This run uses the IHP SG13G2 PDK with a modified .lib file. The gates' delay, capacitance and power values were changed, so the results differ from those of the original IHP SG13G2. The other PDK files (.lef, .gds, wire RC) are unchanged.

## src/rtl/fwd_pkg.sv

```systemverilog
`default_nettype none
// ============================================================================
//  Module   : fwd_pkg
//  Purpose  : Shared types and constants for the forwarding / hazard unit.
//             The table entry carries fixed maximum-width address and latency
//             fields. Instantiations with narrower parameters zero-extend
//             their values into these fields, so comparisons stay exact.
//  Revision : 1.0 - initial release
// ============================================================================
package fwd_pkg;

  // Upper bounds for REG_AW and LAT_W accepted by fwd_hazard_unit
  localparam int FWD_AW_MAX    = 8;
  localparam int FWD_LAT_MAX_W = 4;

  // Forward select encodings (stage j result register = j)
  localparam int SEL_RF    = 0;
  localparam int SEL_EXMEM = 1;
  localparam int SEL_MEMWB = 2;

  // Result latencies: stages after EX until the value is forwardable
  localparam int LAT_ALU  = 1;
  localparam int LAT_LOAD = 2;

  typedef struct packed {
    logic                     v;
    logic [FWD_AW_MAX-1:0]    addr;
    logic [FWD_LAT_MAX_W-1:0] rem;
  } fwd_entry_t;

  // Remaining-latency countdown, saturating at zero
  function automatic logic [FWD_LAT_MAX_W-1:0] rem_dec(
    input logic [FWD_LAT_MAX_W-1:0] rem
  );
    return (rem == '0) ? '0 : rem - FWD_LAT_MAX_W'(1);
  endfunction

endpackage
`default_nettype wire

```

## src/rtl/fwd_hazard_unit_port_match.sv

```systemverilog
`default_nettype none
// ============================================================================
//  Module   : fwd_port_match
//  Purpose  : Priority search of the in-flight write table for one read port.
//             The youngest matching writer (smallest index) decides the
//             outcome: forward from its stage, use the register file, or
//             flag a hazard because its result is not ready yet.
//  Ports    : i_req    - port reads a register in a valid ID instruction
//             i_addr   - zero-extended source register address
//             i_tbl    - write table, index 0 = EX
//             o_sel    - next forward select (0 = register file)
//             o_hazard - result not ready, ID must stall
//  Revision : 1.0 - initial release
// ============================================================================
module fwd_port_match
  import fwd_pkg::*;
#(
  parameter int DEPTH = 3,
  parameter int SEL_W = $clog2(DEPTH)
) (
  input  logic                  i_req,
  input  logic [FWD_AW_MAX-1:0] i_addr,
  input  fwd_entry_t            i_tbl [DEPTH],
  output logic [SEL_W-1:0]      o_sel,
  output logic                  o_hazard
);

  logic w_found;

  always_comb begin
    o_sel    = '0;
    o_hazard = 1'b0;
    w_found  = 1'b0;
    // Register 0 is hard-wired, so it is never forwarded or waited on
    if (i_req && (i_addr != '0)) begin
      for (int k = 0; k < DEPTH; k++) begin
        if (!w_found && i_tbl[k].v && (i_tbl[k].addr == i_addr)) begin
          w_found = 1'b1;
          // The last stage commits this cycle; the write-through register
          // file already returns its value, so no forward is needed.
          if (k != DEPTH - 1) begin
            if (i_tbl[k].rem <= FWD_LAT_MAX_W'(1)) begin
              o_sel = SEL_W'(k + 1);
            end else begin
              o_hazard = 1'b1;
            end
          end
        end
      end
    end
  end

endmodule
`default_nettype wire

```

## src/rtl/fwd_hazard_unit.sv

```systemverilog
`default_nettype none
// ============================================================================
//  Module   : fwd_hazard_unit
//  Purpose  : Forwarding and load-use hazard unit for a DEPTH-stage pipeline
//             tail (EX .. WB) with NUM_RD read ports per instruction and a
//             per-instruction result latency.
//  Ports    : clk, rst        - clock, synchronous active-high reset
//             id_valid        - valid instruction in ID
//             id_rd_addr      - source addresses, port i at [i*REG_AW +: REG_AW]
//             id_rd_used      - port i really reads a register
//             id_wr_en/addr   - destination write of the ID instruction
//             id_wr_lat       - result latency after EX (0 treated as 1)
//             flush           - kill the ID instruction
//             stall           - combinational: hold IF/ID, bubble into EX
//             ex_valid        - registered: EX instruction is real
//             ex_fwd_sel      - registered per-port forward selects
//  Options  : FWD_HAZARD_PERF_EN adds perf_stall_cnt and perf_fwd_cnt
//             (32-bit wrapping counters of stall cycles and active forwards)
//  Revision : 1.0 - initial release
// ============================================================================
module fwd_hazard_unit
  import fwd_pkg::*;
#(
  parameter int REG_AW = 5,
  parameter int NUM_RD = 2,
  parameter int DEPTH  = 3,
  parameter int LAT_W  = 2,
  parameter int SEL_W  = $clog2(DEPTH)
) (
  input  logic                     clk,
  input  logic                     rst,
  input  logic                     id_valid,
  input  logic [NUM_RD*REG_AW-1:0] id_rd_addr,
  input  logic [NUM_RD-1:0]        id_rd_used,
  input  logic                     id_wr_en,
  input  logic [REG_AW-1:0]        id_wr_addr,
  input  logic [LAT_W-1:0]         id_wr_lat,
  input  logic                     flush,
  output logic                     stall,
  output logic                     ex_valid,
  output logic [NUM_RD*SEL_W-1:0]  ex_fwd_sel
`ifdef FWD_HAZARD_PERF_EN
  ,
  output logic [31:0]              perf_stall_cnt,
  output logic [31:0]              perf_fwd_cnt
`endif
);

  fwd_entry_t               r_tbl [DEPTH];
  fwd_entry_t               w_new;
  logic [FWD_AW_MAX-1:0]    w_rd_addr [NUM_RD];
  logic [SEL_W-1:0]         w_sel     [NUM_RD];
  logic [NUM_RD-1:0]        w_hazard;
  logic [NUM_RD*SEL_W-1:0]  w_sel_flat;
  logic                     w_ex_valid_nxt;

  // Zero-extend each source address into the table's address width
  always_comb begin
    for (int i = 0; i < NUM_RD; i++) begin
      w_rd_addr[i]             = '0;
      w_rd_addr[i][REG_AW-1:0] = id_rd_addr[i*REG_AW +: REG_AW];
    end
  end

  genvar gi;
  generate
    for (gi = 0; gi < NUM_RD; gi++) begin : g_port
      fwd_port_match #(
        .DEPTH (DEPTH),
        .SEL_W (SEL_W)
      ) u_match (
        .i_req    (id_valid & id_rd_used[gi]),
        .i_addr   (w_rd_addr[gi]),
        .i_tbl    (r_tbl),
        .o_sel    (w_sel[gi]),
        .o_hazard (w_hazard[gi])
      );
    end
  endgenerate

  always_comb begin
    for (int i = 0; i < NUM_RD; i++) begin
      w_sel_flat[i*SEL_W +: SEL_W] = w_sel[i];
    end
  end

  // A flushed instruction never waits, it is discarded anyway
  assign stall          = (|w_hazard) & ~flush;
  assign w_ex_valid_nxt = id_valid & ~stall & ~flush;

  // New EX entry; a latency of 0 is promoted to 1
  always_comb begin
    w_new                  = '0;
    w_new.v                = w_ex_valid_nxt & id_wr_en;
    w_new.addr[REG_AW-1:0] = id_wr_addr;
    w_new.rem[LAT_W-1:0]   = id_wr_lat;
    if (w_new.rem == '0) begin
      w_new.rem = FWD_LAT_MAX_W'(1);
    end
  end

  always_ff @(posedge clk) begin
    if (rst) begin
      for (int k = 0; k < DEPTH; k++) begin
        r_tbl[k] <= '0;
      end
      ex_valid   <= 1'b0;
      ex_fwd_sel <= '0;
    end else begin
      r_tbl[0] <= w_new;
      for (int k = 1; k < DEPTH; k++) begin
        r_tbl[k].v    <= r_tbl[k-1].v;
        r_tbl[k].addr <= r_tbl[k-1].addr;
        r_tbl[k].rem  <= rem_dec(r_tbl[k-1].rem);
      end
      ex_valid   <= w_ex_valid_nxt;
      ex_fwd_sel <= w_ex_valid_nxt ? w_sel_flat : '0;
    end
  end

`ifdef FWD_HAZARD_PERF_EN
  logic [31:0] w_fwd_nz;

  always_comb begin
    w_fwd_nz = '0;
    for (int i = 0; i < NUM_RD; i++) begin
      if (ex_fwd_sel[i*SEL_W +: SEL_W] != '0) begin
        w_fwd_nz = w_fwd_nz + 32'd1;
      end
    end
  end

  always_ff @(posedge clk) begin
    if (rst) begin
      perf_stall_cnt <= '0;
      perf_fwd_cnt   <= '0;
    end else begin
      perf_stall_cnt <= perf_stall_cnt + {31'd0, stall};
      perf_fwd_cnt   <= perf_fwd_cnt + w_fwd_nz;
    end
  end
`endif

endmodule
`default_nettype wire

```

## config.mk

```make
export PLATFORM = ihp-sg13g2
export DESIGN_NAME = fwd_hazard_unit
export DESIGN_NICKNAME = d
export VERILOG_FILES = /design/src/rtl/fwd_pkg.sv /design/src/rtl/fwd_hazard_unit_port_match.sv /design/src/rtl/fwd_hazard_unit.sv
export SDC_FILE = /design/constraint.sdc
export NUM_CORES = 1
export LEC_CHECK = 0
export ABC_CLOCK_PERIOD_IN_PS = 2800
export BUFFER_PORTS_ARGS = -buffer_cell sg13g2_buf_2
export CORE_AREA = 30 30 93 96
export CTS_BUF_LIST = sg13g2_buf_4 sg13g2_buf_8 sg13g2_buf_16
export CTS_CLUSTER_DIAMETER = 80
export DETAILED_ROUTE_END_ITERATION = 10
export DIE_AREA = 0 0 123 126
export GPL_TIMING_DRIVEN = 0
export LIB_FILES = /design/modified/sg13g2_stdcell_typ_1p20V_25C.lib
export PLACE_DENSITY = 0.86
export SLEW_MARGIN = 20
export SYNTH_ARGS = -nofsm -noshare
export SYNTH_HDL_FRONTEND = slang
export SYNTH_SLANG_ARGS = --single-unit
```

## constraint.sdc

```tcl
create_clock -name clk -period 2.8 [get_ports clk]
set_clock_uncertainty 0.2 [all_clocks]
set_input_delay 0.42 -clock clk [delete_from_list [all_inputs] [get_ports clk]]
set_output_delay 0.42 -clock clk [all_outputs]
set_load 0.01 [all_outputs]
```

## ihp-sg13g2_excerpts/config.mk

```make
# Some lines of ihp-sg13g2/config.mk
# A value set with ?= is a default, which the design's own settings replace.
export DONT_USE_CELLS += \
sg13g2_lgcp_1 \
sg13g2_sighold \
sg13g2_slgcp_1 \
sg13g2_dfrbp_2
export CORE_MARGIN ?= 17.5
export PLACE_DENSITY ?= 0.65
export MIN_ROUTING_LAYER    ?= Metal2
export MAX_ROUTING_LAYER    ?= Metal5
```

## ihp-sg13g2_excerpts/tech.lef

```lef
# Some lines of ihp-sg13g2/lef/sg13g2_tech.lef
LAYER Metal1
  TYPE ROUTING ;
  DIRECTION HORIZONTAL ;
  PITCH 0.42 ;
  WIDTH 0.16 ;
END Metal1
LAYER Metal2
  TYPE ROUTING ;
  DIRECTION VERTICAL ;
  PITCH 0.48 ;
  WIDTH 0.20 ;
END Metal2
LAYER Metal3
  TYPE ROUTING ;
  DIRECTION HORIZONTAL ;
  PITCH 0.42 ;
  WIDTH 0.20 ;
END Metal3
LAYER Metal4
  TYPE ROUTING ;
  DIRECTION VERTICAL ;
  PITCH 0.48 ;
  WIDTH 0.20 ;
END Metal4
LAYER Metal5
  TYPE ROUTING ;
  DIRECTION HORIZONTAL ;
  PITCH 0.42 ;
  WIDTH 0.20 ;
END Metal5
# Some lines of ihp-sg13g2/lef/sg13g2_stdcell.lef
SITE CoreSite
  CLASS CORE ;
  SIZE 0.48 BY 3.78 ;
END CoreSite
```

## ihp-sg13g2_excerpts/setRC.tcl

```tcl
# Some lines of ihp-sg13g2/setRC.tcl
# Resistance in kohm and capacitance in pF, per um of wire. Final timing uses extracted values instead.
set_layer_rc -layer Metal2 -resistance 2.53519E-03 -capacitance 1.69121E-04
set_layer_rc -layer Metal3 -resistance 1.54329E-03 -capacitance 1.82832E-04
set_layer_rc -layer Metal4 -resistance 6.31424E-04 -capacitance 1.66454E-04
set_layer_rc -layer Metal5 -resistance 6.84051E-04 -capacitance 8.57431E-05
set_wire_rc -signal -resistance 2.07259E-03 -capacitance 1.73072E-04
set_wire_rc -clock -resistance 2.48603E-03 -capacitance 1.44812E-04
```

## ihp-sg13g2_excerpts/modified/cells.lib

```liberty
/* modified .lib: these are not the original PDK's values */
/* Excerpt of the modified library that the flow read. Cells: for some kinds of gate, the type with
   the most instances after synthesis. Some cells of the worst setup path after synthesis are
   included. Some of that path's arcs have their delay table, with only the index points near the
   path's slews and loads. Of an arc's conditions, only those that set its delay on the path are
   kept. Further tables are examples, with their first few index points only. Everything else is
   left out. */
/* /design/modified/sg13g2_stdcell_typ_1p20V_25C.lib (modified) */
library (sg13g2_stdcell_typ_1p20V_25C) {
  delay_model : table_lookup;
  capacitive_load_unit (1,pf);
  leakage_power_unit : "1pW";
  time_unit : "1ns";
  voltage_unit : "1V";
  nom_voltage : 1.2;
  power_lut_template (POWER_7x7ds1) {
    variable_1 : input_transition_time;
    variable_2 : total_output_net_capacitance;
  }
  lu_table_template (TIMING_DELAY_7x7ds1) {
    variable_1 : input_net_transition;
    variable_2 : total_output_net_capacitance;
  }
  power_lut_template (passive_POWER_7x1ds1) {
    variable_1 : input_transition_time;
  }
  cell (sg13g2_a21o_1) {
    area : 12.7008;
    pin (X) {
      direction : "output";
      function : "((A1*A2)+B1)";
      max_capacitance : 0.3;
      timing () {
        related_pin : "A1";
        timing_sense : positive_unate;
        timing_type : combinational;
        when : "!B1";
        cell_fall (TIMING_DELAY_7x7ds1) {
          index_1 ("0.0186, 0.0966, 0.174");
          index_2 ("0.001, 0.0234");
          values ( \
            "0.0957126, 0.161897", \
            "0.126791, 0.193679", \
            "0.147683, 0.216404" \
          );
        }
      }
    }
    pin (A1) {
      direction : "input";
      capacitance : 0.00317957;
    }
    pin (A2) {
      direction : "input";
      capacitance : 0.00328459;
    }
    pin (B1) {
      direction : "input";
      capacitance : 0.00307901;
    }
  }
  cell (sg13g2_a21oi_1) {
    area : 9.072;
    cell_leakage_power : 68.6862;
    pin (Y) {
      direction : "output";
      function : "!((A1*A2)+B1)";
      max_capacitance : 0.3;
      timing () {
        related_pin : "A2";
        timing_sense : negative_unate;
        timing_type : combinational;
        cell_rise (TIMING_DELAY_7x7ds1) {
          index_1 ("0.0186, 0.0966");
          index_2 ("0.001, 0.0234");
          values ( \
            "0.0571433, 0.193909", \
            "0.0864495, 0.228422" \
          );
        }
      }
    }
    pin (A1) {
      direction : "input";
      capacitance : 0.00352629;
    }
    pin (A2) {
      direction : "input";
      capacitance : 0.0035679;
    }
    pin (B1) {
      direction : "input";
      capacitance : 0.0033676;
    }
  }
  cell (sg13g2_and2_1) {
    area : 9.072;
    cell_leakage_power : 53.6679;
    pin (X) {
      direction : "output";
      function : "(A*B)";
      max_capacitance : 0.3;
      timing () {
        related_pin : "A";
        timing_sense : positive_unate;
        timing_type : combinational;
        cell_rise (TIMING_DELAY_7x7ds1) {
          index_1 ("0.0186, 0.0966");
          index_2 ("0.001, 0.0234, 0.039");
          values ( \
            "0.0497231, 0.101311, 0.134089", \
            "0.0738654, 0.126184, 0.158904" \
          );
        }
      }
    }
    pin (A) {
      direction : "input";
      capacitance : 0.0031782;
    }
    pin (B) {
      direction : "input";
      capacitance : 0.00317015;
    }
  }
  cell (sg13g2_buf_1) {
    area : 7.2576;
    cell_leakage_power : 71.7061;
    pin (X) {
      direction : "output";
      function : "A";
      max_capacitance : 0.3;
      timing () {
        related_pin : "A";
        timing_sense : positive_unate;
        timing_type : combinational;
        cell_rise (TIMING_DELAY_7x7ds1) {
          index_1 ("0.0186, 0.0966, 0.174");
          index_2 ("0.001, 0.0234, 0.039");
          values ( \
            "0.0387667, 0.0899457, 0.123935", \
            "0.06472, 0.116398, 0.150443", \
            "0.0809546, 0.133208, 0.167188" \
          );
        }
      }
    }
    pin (A) {
      direction : "input";
      capacitance : 0.00251236;
    }
  }
  cell (sg13g2_dfrbpq_1) {
    area : 48.9888;
    cell_leakage_power : 219.522;
    pin (Q) {
      direction : "output";
      function : "IQ";
      max_capacitance : 0.3;
      timing () {
        related_pin : "CLK";
        timing_sense : non_unate;
        timing_type : rising_edge;
        cell_rise (TIMING_DELAY_7x7ds1) {
          index_1 ("0.0186, 0.0966");
          index_2 ("0.001, 0.0234");
          values ( \
            "0.0984766, 0.13958", \
            "0.122146, 0.163612" \
          );
        }
      }
    }
    pin (CLK) {
      direction : "input";
      capacitance : 0.00362828;
      internal_power () {
        rise_power (passive_POWER_7x1ds1) {
          index_1 ("0.0186, 0.0966, 0.174");
          values ( \
            "0.0133666, 0.0128992, 0.0129311" \
          );
        }
      }
    }
    pin (D) {
      direction : "input";
      capacitance : 0.0018597;
    }
    pin (RESET_B) {
      direction : "input";
      capacitance : 0.00666352;
    }
    ff (IQ,IQN) {
      clear : "RESET_B'";
      clocked_on : "CLK";
      next_state : "D";
    }
  }
  cell (sg13g2_inv_1) {
    area : 5.4432;
    cell_leakage_power : 42.8422;
    pin (Y) {
      direction : "output";
      function : "!(A)";
      max_capacitance : 0.3;
      timing () {
        related_pin : "A";
        timing_sense : negative_unate;
        timing_type : combinational;
        cell_rise (TIMING_DELAY_7x7ds1) {
          index_1 ("0.0186, 0.0966");
          index_2 ("0.001, 0.0234, 0.039");
          values ( \
            "0.0226212, 0.0933866, 0.140951", \
            "0.0438167, 0.140117, 0.189576" \
          );
        }
      }
    }
    pin (A) {
      direction : "input";
      capacitance : 0.00358431;
    }
  }
  cell (sg13g2_nand3_1) {
    area : 9.072;
    cell_leakage_power : 66.2604;
    pin (Y) {
      direction : "output";
      function : "!(A*B*C)";
      max_capacitance : 0.3;
      timing () {
        related_pin : "B";
        timing_sense : negative_unate;
        timing_type : combinational;
        cell_fall (TIMING_DELAY_7x7ds1) {
          index_1 ("0.0966, 0.174, 0.3294");
          index_2 ("0.001, 0.0234");
          values ( \
            "0.0650267, 0.182913", \
            "0.0790783, 0.208781", \
            "0.0980244, 0.252992" \
          );
        }
      }
    }
    pin (A) {
      direction : "input";
      capacitance : 0.00331174;
    }
    pin (B) {
      direction : "input";
      capacitance : 0.00346091;
    }
    pin (C) {
      direction : "input";
      capacitance : 0.00342605;
    }
  }
  cell (sg13g2_nor2b_1) {
    area : 9.072;
    cell_leakage_power : 62.5238;
    pin (Y) {
      direction : "output";
      function : "!(A+!B_N)";
      max_capacitance : 0.3;
      internal_power () {
        related_pin : "B_N";
        rise_power (POWER_7x7ds1) {
          index_1 ("0.0186, 0.0966");
          index_2 ("0.001, 0.0234");
          values ( \
            "0.00497706, 0.00516785", \
            "0.00486341, 0.00510762" \
          );
        }
      }
    }
    pin (A) {
      direction : "input";
      capacitance : 0.00283578;
    }
    pin (B_N) {
      direction : "input";
      capacitance : 0.00219795;
    }
  }
  cell (sg13g2_nor4_2) {
    area : 21.7728;
    pin (Y) {
      direction : "output";
      function : "!(A+B+C+D)";
      max_capacitance : 0.6;
      timing () {
        related_pin : "B";
        timing_sense : negative_unate;
        timing_type : combinational;
        cell_rise (TIMING_DELAY_7x7ds1) {
          index_1 ("0.0186, 0.0966");
          index_2 ("0.001, 0.0468");
          values ( \
            "0.109594, 0.392645", \
            "0.135725, 0.420145" \
          );
        }
      }
    }
    pin (A) {
      direction : "input";
      capacitance : 0.00558611;
    }
    pin (B) {
      direction : "input";
      capacitance : 0.00554565;
    }
    pin (C) {
      direction : "input";
      capacitance : 0.0055019;
    }
    pin (D) {
      direction : "input";
      capacitance : 0.00536795;
    }
  }
  cell (sg13g2_o21ai_1) {
    area : 9.072;
    cell_leakage_power : 55.7216;
    pin (Y) {
      direction : "output";
      function : "!((A1+A2)*B1)";
      max_capacitance : 0.3;
      timing () {
        related_pin : "A1";
        timing_sense : negative_unate;
        timing_type : combinational;
        cell_rise (TIMING_DELAY_7x7ds1) {
          index_1 ("0.0186, 0.0966, 0.174");
          index_2 ("0.001, 0.0234, 0.039");
          values ( \
            "0.0614942, 0.205737, 0.304505", \
            "0.0877204, 0.235549, 0.334578", \
            "0.104773, 0.261064, 0.360455" \
          );
        }
      }
    }
    pin (A1) {
      direction : "input";
      capacitance : 0.00333783;
    }
    pin (A2) {
      direction : "input";
      capacitance : 0.00330719;
    }
    pin (B1) {
      direction : "input";
      capacitance : 0.00317753;
    }
  }
  cell (sg13g2_or4_1) {
    area : 14.5152;
    cell_leakage_power : 63.2956;
    pin (X) {
      direction : "output";
      function : "(A+B+C+D)";
      max_capacitance : 0.3;
      timing () {
        related_pin : "A";
        timing_sense : positive_unate;
        timing_type : combinational;
        cell_rise (TIMING_DELAY_7x7ds1) {
          index_1 ("0.0186, 0.0966");
          index_2 ("0.001, 0.0234, 0.039");
          values ( \
            "0.0560665, 0.113869, 0.150542", \
            "0.0918229, 0.149498, 0.186184" \
          );
        }
      }
    }
    pin (A) {
      direction : "input";
      capacitance : 0.00310542;
    }
    pin (B) {
      direction : "input";
      capacitance : 0.00299658;
    }
    pin (C) {
      direction : "input";
      capacitance : 0.00295727;
    }
    pin (D) {
      direction : "input";
      capacitance : 0.00285875;
    }
  }
  cell (sg13g2_tiehi) {
    area : 7.2576;
    cell_leakage_power : 37.1623;
    pin (L_HI) {
      direction : "output";
      function : "1";
    }
  }
  cell (sg13g2_xor2_1) {
    area : 14.5152;
    cell_leakage_power : 73.9268;
    pin (X) {
      direction : "output";
      function : "(A^B)";
      max_capacitance : 0.3;
      timing () {
        related_pin : "A";
        timing_sense : positive_unate;
        timing_type : combinational;
        when : "!B";
        cell_fall (TIMING_DELAY_7x7ds1) {
          index_1 ("0.0186, 0.0966, 0.174");
          index_2 ("0.001, 0.0234, 0.039");
          values ( \
            "0.0745084, 0.126811, 0.156913", \
            "0.0990947, 0.15226, 0.182511", \
            "0.11562, 0.170258, 0.200717" \
          );
        }
      }
      internal_power () {
        related_pin : "B";
        rise_power (POWER_7x7ds1) {
          index_1 ("0.0186, 0.0966, 0.174");
          index_2 ("0.001, 0.0234, 0.039");
          values ( \
            "0.00905429, 0.00852078, 0.00824497", \
            "0.00816635, 0.00809562, 0.00791741", \
            "0.00796803, 0.00799501, 0.00786423" \
          );
        }
      }
    }
    pin (A) {
      direction : "input";
      capacitance : 0.00620489;
    }
    pin (B) {
      direction : "input";
      capacitance : 0.00554646;
    }
  }
}
```

# results with the modified .lib
Yosys cells after proc, flatten, opt, wreduce, memory -nomap -nowiden
Index checks and enable logic that the tools add are counted.
{"block": "totals", "ff_bits": 31, "input_bits": 24, "out_inout_bits": 6}
{"block": "classes", "addsub": 1, "order_cmp": 2, "n_eq_ne": 4, "n_mux": 21, "n_bitwise": 11, "reduce_logical": 19}
{"cell": "8-bit by 5-bit == test with 1-bit output", "n": 4}
{"cell": "8-bit nonzero test", "n": 2}
{"cell": "1-bit 2-to-1 mux", "n": 15}
{"cell": "2-bit 2-to-1 mux", "n": 6}
{"cell": "4-bit by 1-bit less-or-equal comparator with 1-bit output (second input constant)", "n": 2}
{"cell": "1-bit logical AND", "n": 8}
{"cell": "1-bit bitwise AND", "n": 6}
{"cell": "2-bit OR reduction", "n": 3}
{"cell": "3-bit OR reduction", "n": 2}
{"cell": "1-bit inverter", "n": 5}
{"cell": "4-bit zero test", "n": 1}
{"cell": "4-bit by 1-bit subtractor with 4-bit output (second input constant)", "n": 1}
{"cell": "1-bit zero test", "n": 2}
{"cell": "2-bit zero test", "n": 1}

Logic depth before layout (Yosys ltp)
{"block": "logic_depth", "ltp_word": 16, "depth_mapped": 5, "mapped_depth_nobuf": 5}

Cells and area by module
A second synthesis with hierarchy kept.
{"block": "hier_totals", "hier_cells": 155, "area_unflattened_um2": 2924.8}
{"mod": "fwd_hazard_unit", "instances": 1, "cells_per_inst": 85, "area_each_um2": 2053.9, "seq_area_each_um2": 1567.6}
{"mod": "fwd_port_match", "instances": 2, "cells_per_inst": 35, "area_each_um2": 435.5, "seq_area_each_um2": 0.0}

Worst setup path after synthesis
No wires, ideal clock.
{"block": "synth_timing", "kind": "input -> output", "start": "in id_rd_addr[8]", "end": "out stall", "arrival_ns": 1.073, "required_time_ns": 2.180, "path_slack_ns": 1.107, "cell_stages": 5, "n_path_buf": 0, "cell_sequence": "xor2_1 -> nor4_2 -> nand3_1 -> a21o_1 -> a21oi_1"}
{"block": "synth_between", "elab_chain_len": 11, "word_cells_on_any_way": 16}
{"item": "from (decl)", "line": "fwd_hazard_unit.sv:33", "text": "input logic [NUM_RD*REG_AW-1:0] id_rd_addr,"}
{"item": "8-bit by 5-bit == test with 1-bit output", "line": "fwd_hazard_unit_port_match.sv:37", "text": "if (!w_found && i_tbl[k].v && (i_tbl[k].addr == i_addr)) begin"}
{"item": "1-bit logical AND", "line": "fwd_hazard_unit_port_match.sv:37"}
{"item": "1-bit 2-to-1 mux", "line": "fwd_hazard_unit_port_match.sv:37"}
{"item": "1-bit 2-to-1 mux", "line": "fwd_hazard_unit_port_match.sv:35", "text": "if (i_req && (i_addr != '0)) begin"}
{"item": "1-bit zero test", "line": "fwd_hazard_unit_port_match.sv:37"}
{"item": "1-bit logical AND (2 in a row)", "line": "fwd_hazard_unit_port_match.sv:37"}
{"item": "1-bit 2-to-1 mux", "line": "fwd_hazard_unit_port_match.sv:37"}
{"item": "1-bit 2-to-1 mux *", "line": "fwd_hazard_unit_port_match.sv:35"}
{"item": "2-bit OR reduction *", "line": "fwd_hazard_unit.sv:88", "text": "assign stall = (|w_hazard) & ~flush;"}
{"item": "1-bit bitwise AND *", "line": "fwd_hazard_unit.sv:88"}
{"item": "to (decl)", "line": "fwd_hazard_unit.sv:39", "text": "output logic stall,"}
Mark *: on every way between the ends. The rest lies on a longest branch, timed or not. The select of a mux whose other input is x is not followed.

Final worst setup path
Ends and elaborated chain as after synthesis.

Use of the excerpt's cells after synthesis
{"cell_type": "dfrbpq_1", "n": 21, "area_um2": 1028.8}
{"cell_type": "nor2b_1", "n": 15, "area_um2": 136.1}
{"cell_type": "xor2_1", "n": 11, "area_um2": 159.7}
{"cell_type": "or4_1", "n": 4, "area_um2": 58.1}
{"cell_type": "inv_1", "n": 4, "area_um2": 21.8}
{"cell_type": "a21oi_1", "n": 3, "area_um2": 27.2}
{"cell_type": "and2_1", "n": 3, "area_um2": 27.2}
{"cell_type": "nand3_1", "n": 3, "area_um2": 27.2}
{"cell_type": "o21ai_1", "n": 3, "area_um2": 27.2}
{"cell_type": "a21o_1", "n": 2, "area_um2": 25.4}
{"cell_type": "nor4_2", "n": 1, "area_um2": 21.8}
{"cell_type": "buf_1", "n": 1, "area_um2": 7.3}
{"cell_type": "tiehi", "n": 1, "area_um2": 7.3}
{"cell_type": "other types (13)", "n": 34, "area_um2": 377.4}
{"cell_type": "all cells", "n": 106, "area_um2": 1952.3}

Cell delays on the worst setup path before layout
No wires, ideal clock.
{"block": "synth_path_start", "kind": "input -> output", "port_arrival_ns": 0.4200}
{"cell_type": "xor2_1", "pins": "A to X", "edges": "fall to fall", "input_transition_ns": 0.0000, "load_pF": 0.0056, "arc_delay_ns": 0.0793}
{"cell_type": "nor4_2", "pins": "B to Y", "edges": "fall to rise", "input_transition_ns": 0.0482, "load_pF": 0.0102, "arc_delay_ns": 0.1764}
{"cell_type": "nand3_1", "pins": "B to Y", "edges": "rise to fall", "input_transition_ns": 0.1529, "load_pF": 0.0128, "arc_delay_ns": 0.1418}
{"cell_type": "a21o_1", "pins": "A1 to X", "edges": "fall to fall", "input_transition_ns": 0.1141, "load_pF": 0.0035, "arc_delay_ns": 0.1391}
{"cell_type": "a21oi_1", "pins": "A2 to Y", "edges": "fall to rise", "input_transition_ns": 0.0305, "load_pF": 0.0100, "arc_delay_ns": 0.1169}
{"block": "synth_path_end", "arrival_ns": 1.0734, "required_time_ns": 2.1800, "path_slack_ns": 1.1066}

# results with the modified .lib
==> out/qor.yml <==
avgSynthCellArea_um2: 18.42
drtAntennaViolNets: 0
cts_tree: "done"
drt_first_pass_iters: 4
start_util_pct: 48.69
ios: 30
yosys-top-cells-count: "21 x dfrbpq_1, 15 x nor2b_1, 11 x xor2_1, 8 x nor3_1, 8 x xnor2_1"
taps: 0
ys_types: 26
totalWireLength_mm: 4.050
status: "finished, final reports clean"
cts_buffer_depth: 2
synth_top_area_cell: "dfrbpq_1"
yosysTopAreaCellShare_pct: 52.70
synthTopCellsByArea: "dfrbpq_1 53%, xor2_1 8.2%, nor2b_1 7.0%, xnor2_1 5.9%, nor3_1 3.7%"
ys_ff_latch: 21
clock_sinks: 21
netlist_area_mm2: 0.001952
layout_min_cycle_time_ps: 1926
hp-class: "reg -> reg"
report.final.slew_viol_count: 0
fin_util_pct: 61.67
rsz0062_at_grt: "no"
vdd_drop_max_v: 0.002880
grt_pass1_vias: 905
grt_max_degree: 9
place_ws_ps: 883.5
swShare_pct: 16.15
drv_fanout: 0
fin_crit_sh_pct: 68.79
power_leakage_nw: 64.99
drc: 0
diodes: 0
post_drt_wl_per_cell_um: 24.55
core-area_mm2: 0.004010
power_density_mw_per_mm2: 281.5
cts_buffers: 5
gp_congestion: 0.5129
syn_to_final_growth_pct: 26.67
clockPowerShare_pct: 19.3
ys_seq_area_share_pct: 52.70
synthCells: 106
ctsResizeCount: 0
finalHoldViolCount: 0
max_freq_mhz: 519.2
pwr-share-seq_pct: 73.0
intPower_mw: 0.5835
drt_iter0_drc: 69
avgViaCountPerCell: 5.479
grt_pass1_wl_mm: 6.019
yosysMostFrequentCell: "dfrbpq_1"
final.setup.worst_slack_ps: 873.8
dp.cells: 156
tightest_slew_ps: 372.0
maxSlewHeadroom_pct: 85.16
cts_setup_buffers: 0
grt_antenna_before_repair: 0
vias: 904
grtUsageTotal_pct: 3.666
ys_warn_count: 1
cp-end-kind: "output port"
finalSetupTns_ps: 0
cts-root-buf: "buf_4"
htree_levels: 2
finalNetCount: 188
cts_hold_buf: 1
critical_path_class: "in -> out"
switching_power_mw: 0.1124
clk_pin_slew_worst_paths_ps: 40
fp.dieH_um: 126
overflow: 0
cp.arrival_ps: 1310
dieArea_mm2: 0.01550
rows: 17
path_max_fanout: 4
final_cells: 165
pwr-share-comb_pct: 7.7
max-cap-violations: 0
setup_violations: 0
die_x_um: 123
worstSkewPairLatency_ps: 150
required_ps: 2180
synthFlopType: "dfrbpq_1"
drive_gt1_share_pct: 21.21
start_kind: "input port"
portBuffers: 29
==> routing by layer <==
metal | up-vias | track usage [%] | wire length (µm)
Metal5 | - | 0 | 0
Metal4 | 0 | 0 | 242
Metal3 | 45 | 4.998 | 1429
Metal2 | 384 | 10.37 | 2378
Metal1 | 475 | - | -
==> cells in the final DEF (no fill, tap or decap), types with 3 or more instances in the layout <==
| master | n |
|---|---|
| buf_2 | 29 |
| dfrbpq_1 | 21 |
| tiehi | 21 |
| nor2b_1 | 15 |
| xor2_1 | 11 |
| xnor2_1 | 8 |
| nor3_1 | 8 |
| inv_1 | 7 |
| buf_4 | 5 |
| nor4_1 | 4 |
| or4_1 | 4 |
| o21ai_1 | 3 |
| and2_1 | 3 |
| a21oi_1 | 3 |
| nand3_1 | 3 |
| nand2_1 | 3 |
==> cell families after synthesis <==
logic type             after synthesis  synth area share (%)
buffers and inverters                5                 1.487
flip-flops                          21                 52.70
XOR/XNOR                            19                 14.13
AND/OR/NAND/NOR                     49                 25.56
other                                2                0.7435
AO/OA/AOI/OAI                       10                 5.389
==> layout make-up <==
class / count / area [µm²]
Clock buffer: 5 / 72.58
Multi-Input combinational cell: 78 / 880.0
Inverter: 4 / 21.77
Tie cell: 22 / 159.7
Timing Repair Buffer: 31 / 286.7
Clock inverter: 3 / 16.33
Fill cell: 212 / 1537
Sequential cell: 21 / 1029
Buffer: 1 / 7.258
==> power groups by stage <==
stage               logic, mW  clock network (mW)  registers [mW]
finish                 0.0533               0.135           0.508
global route           0.0576               0.151           0.508
CTS                    0.0523               0.139           0.508
detailed placement     0.0509                   0           0.513
global placement       0.0488                   0           0.513
floorplan              0.0321                   0           0.512
==> worst max-delay path, stage by stage <==
cell	delay, ps
buf_2	60
xor2_1	100
nor4_2	230
nand3_1	180
a21o_1	150
a21oi_1	90
buf_2	80
==> path summary, 6_finish.rpt <==
| check | start | endpoint | slack [ps] | cells after the start |
|---|---|---|---|---|
| worst max-delay path | id_rd_addr[8] | stall | 870 | 7 |
| worst min-delay path | r_tbl[34] | r_tbl[21] | 20 | 1 |
| worst max register to register | r_tbl[31] | ex_fwd_sel[1] | 1380 | 5 |
| worst min register to register | r_tbl[34] | r_tbl[21] | 20 | 1 |
==> state kept, by name, indices dropped and copies added, names as in the netlist <==
signal	count
r_tbl	16
ex_valid	1
ex_fwd_sel	4
==> through the flow <==
step / hold WS, ps / total power [mW] / cell area, µm²
after global routing: 31.84 / 0.7171 / 2473
after detailed placement: -23.90 / 0.5639 / 2368
after floorplan: -30.72 / 0.5436 / 2097
final: 22.39 / 0.6960 / 2473
after global placement: -28.84 / 0.5614 / 2361
after CTS: 22.92 / 0.6992 / 2473
No activity file was read; power rests on OpenSTA's default activity.
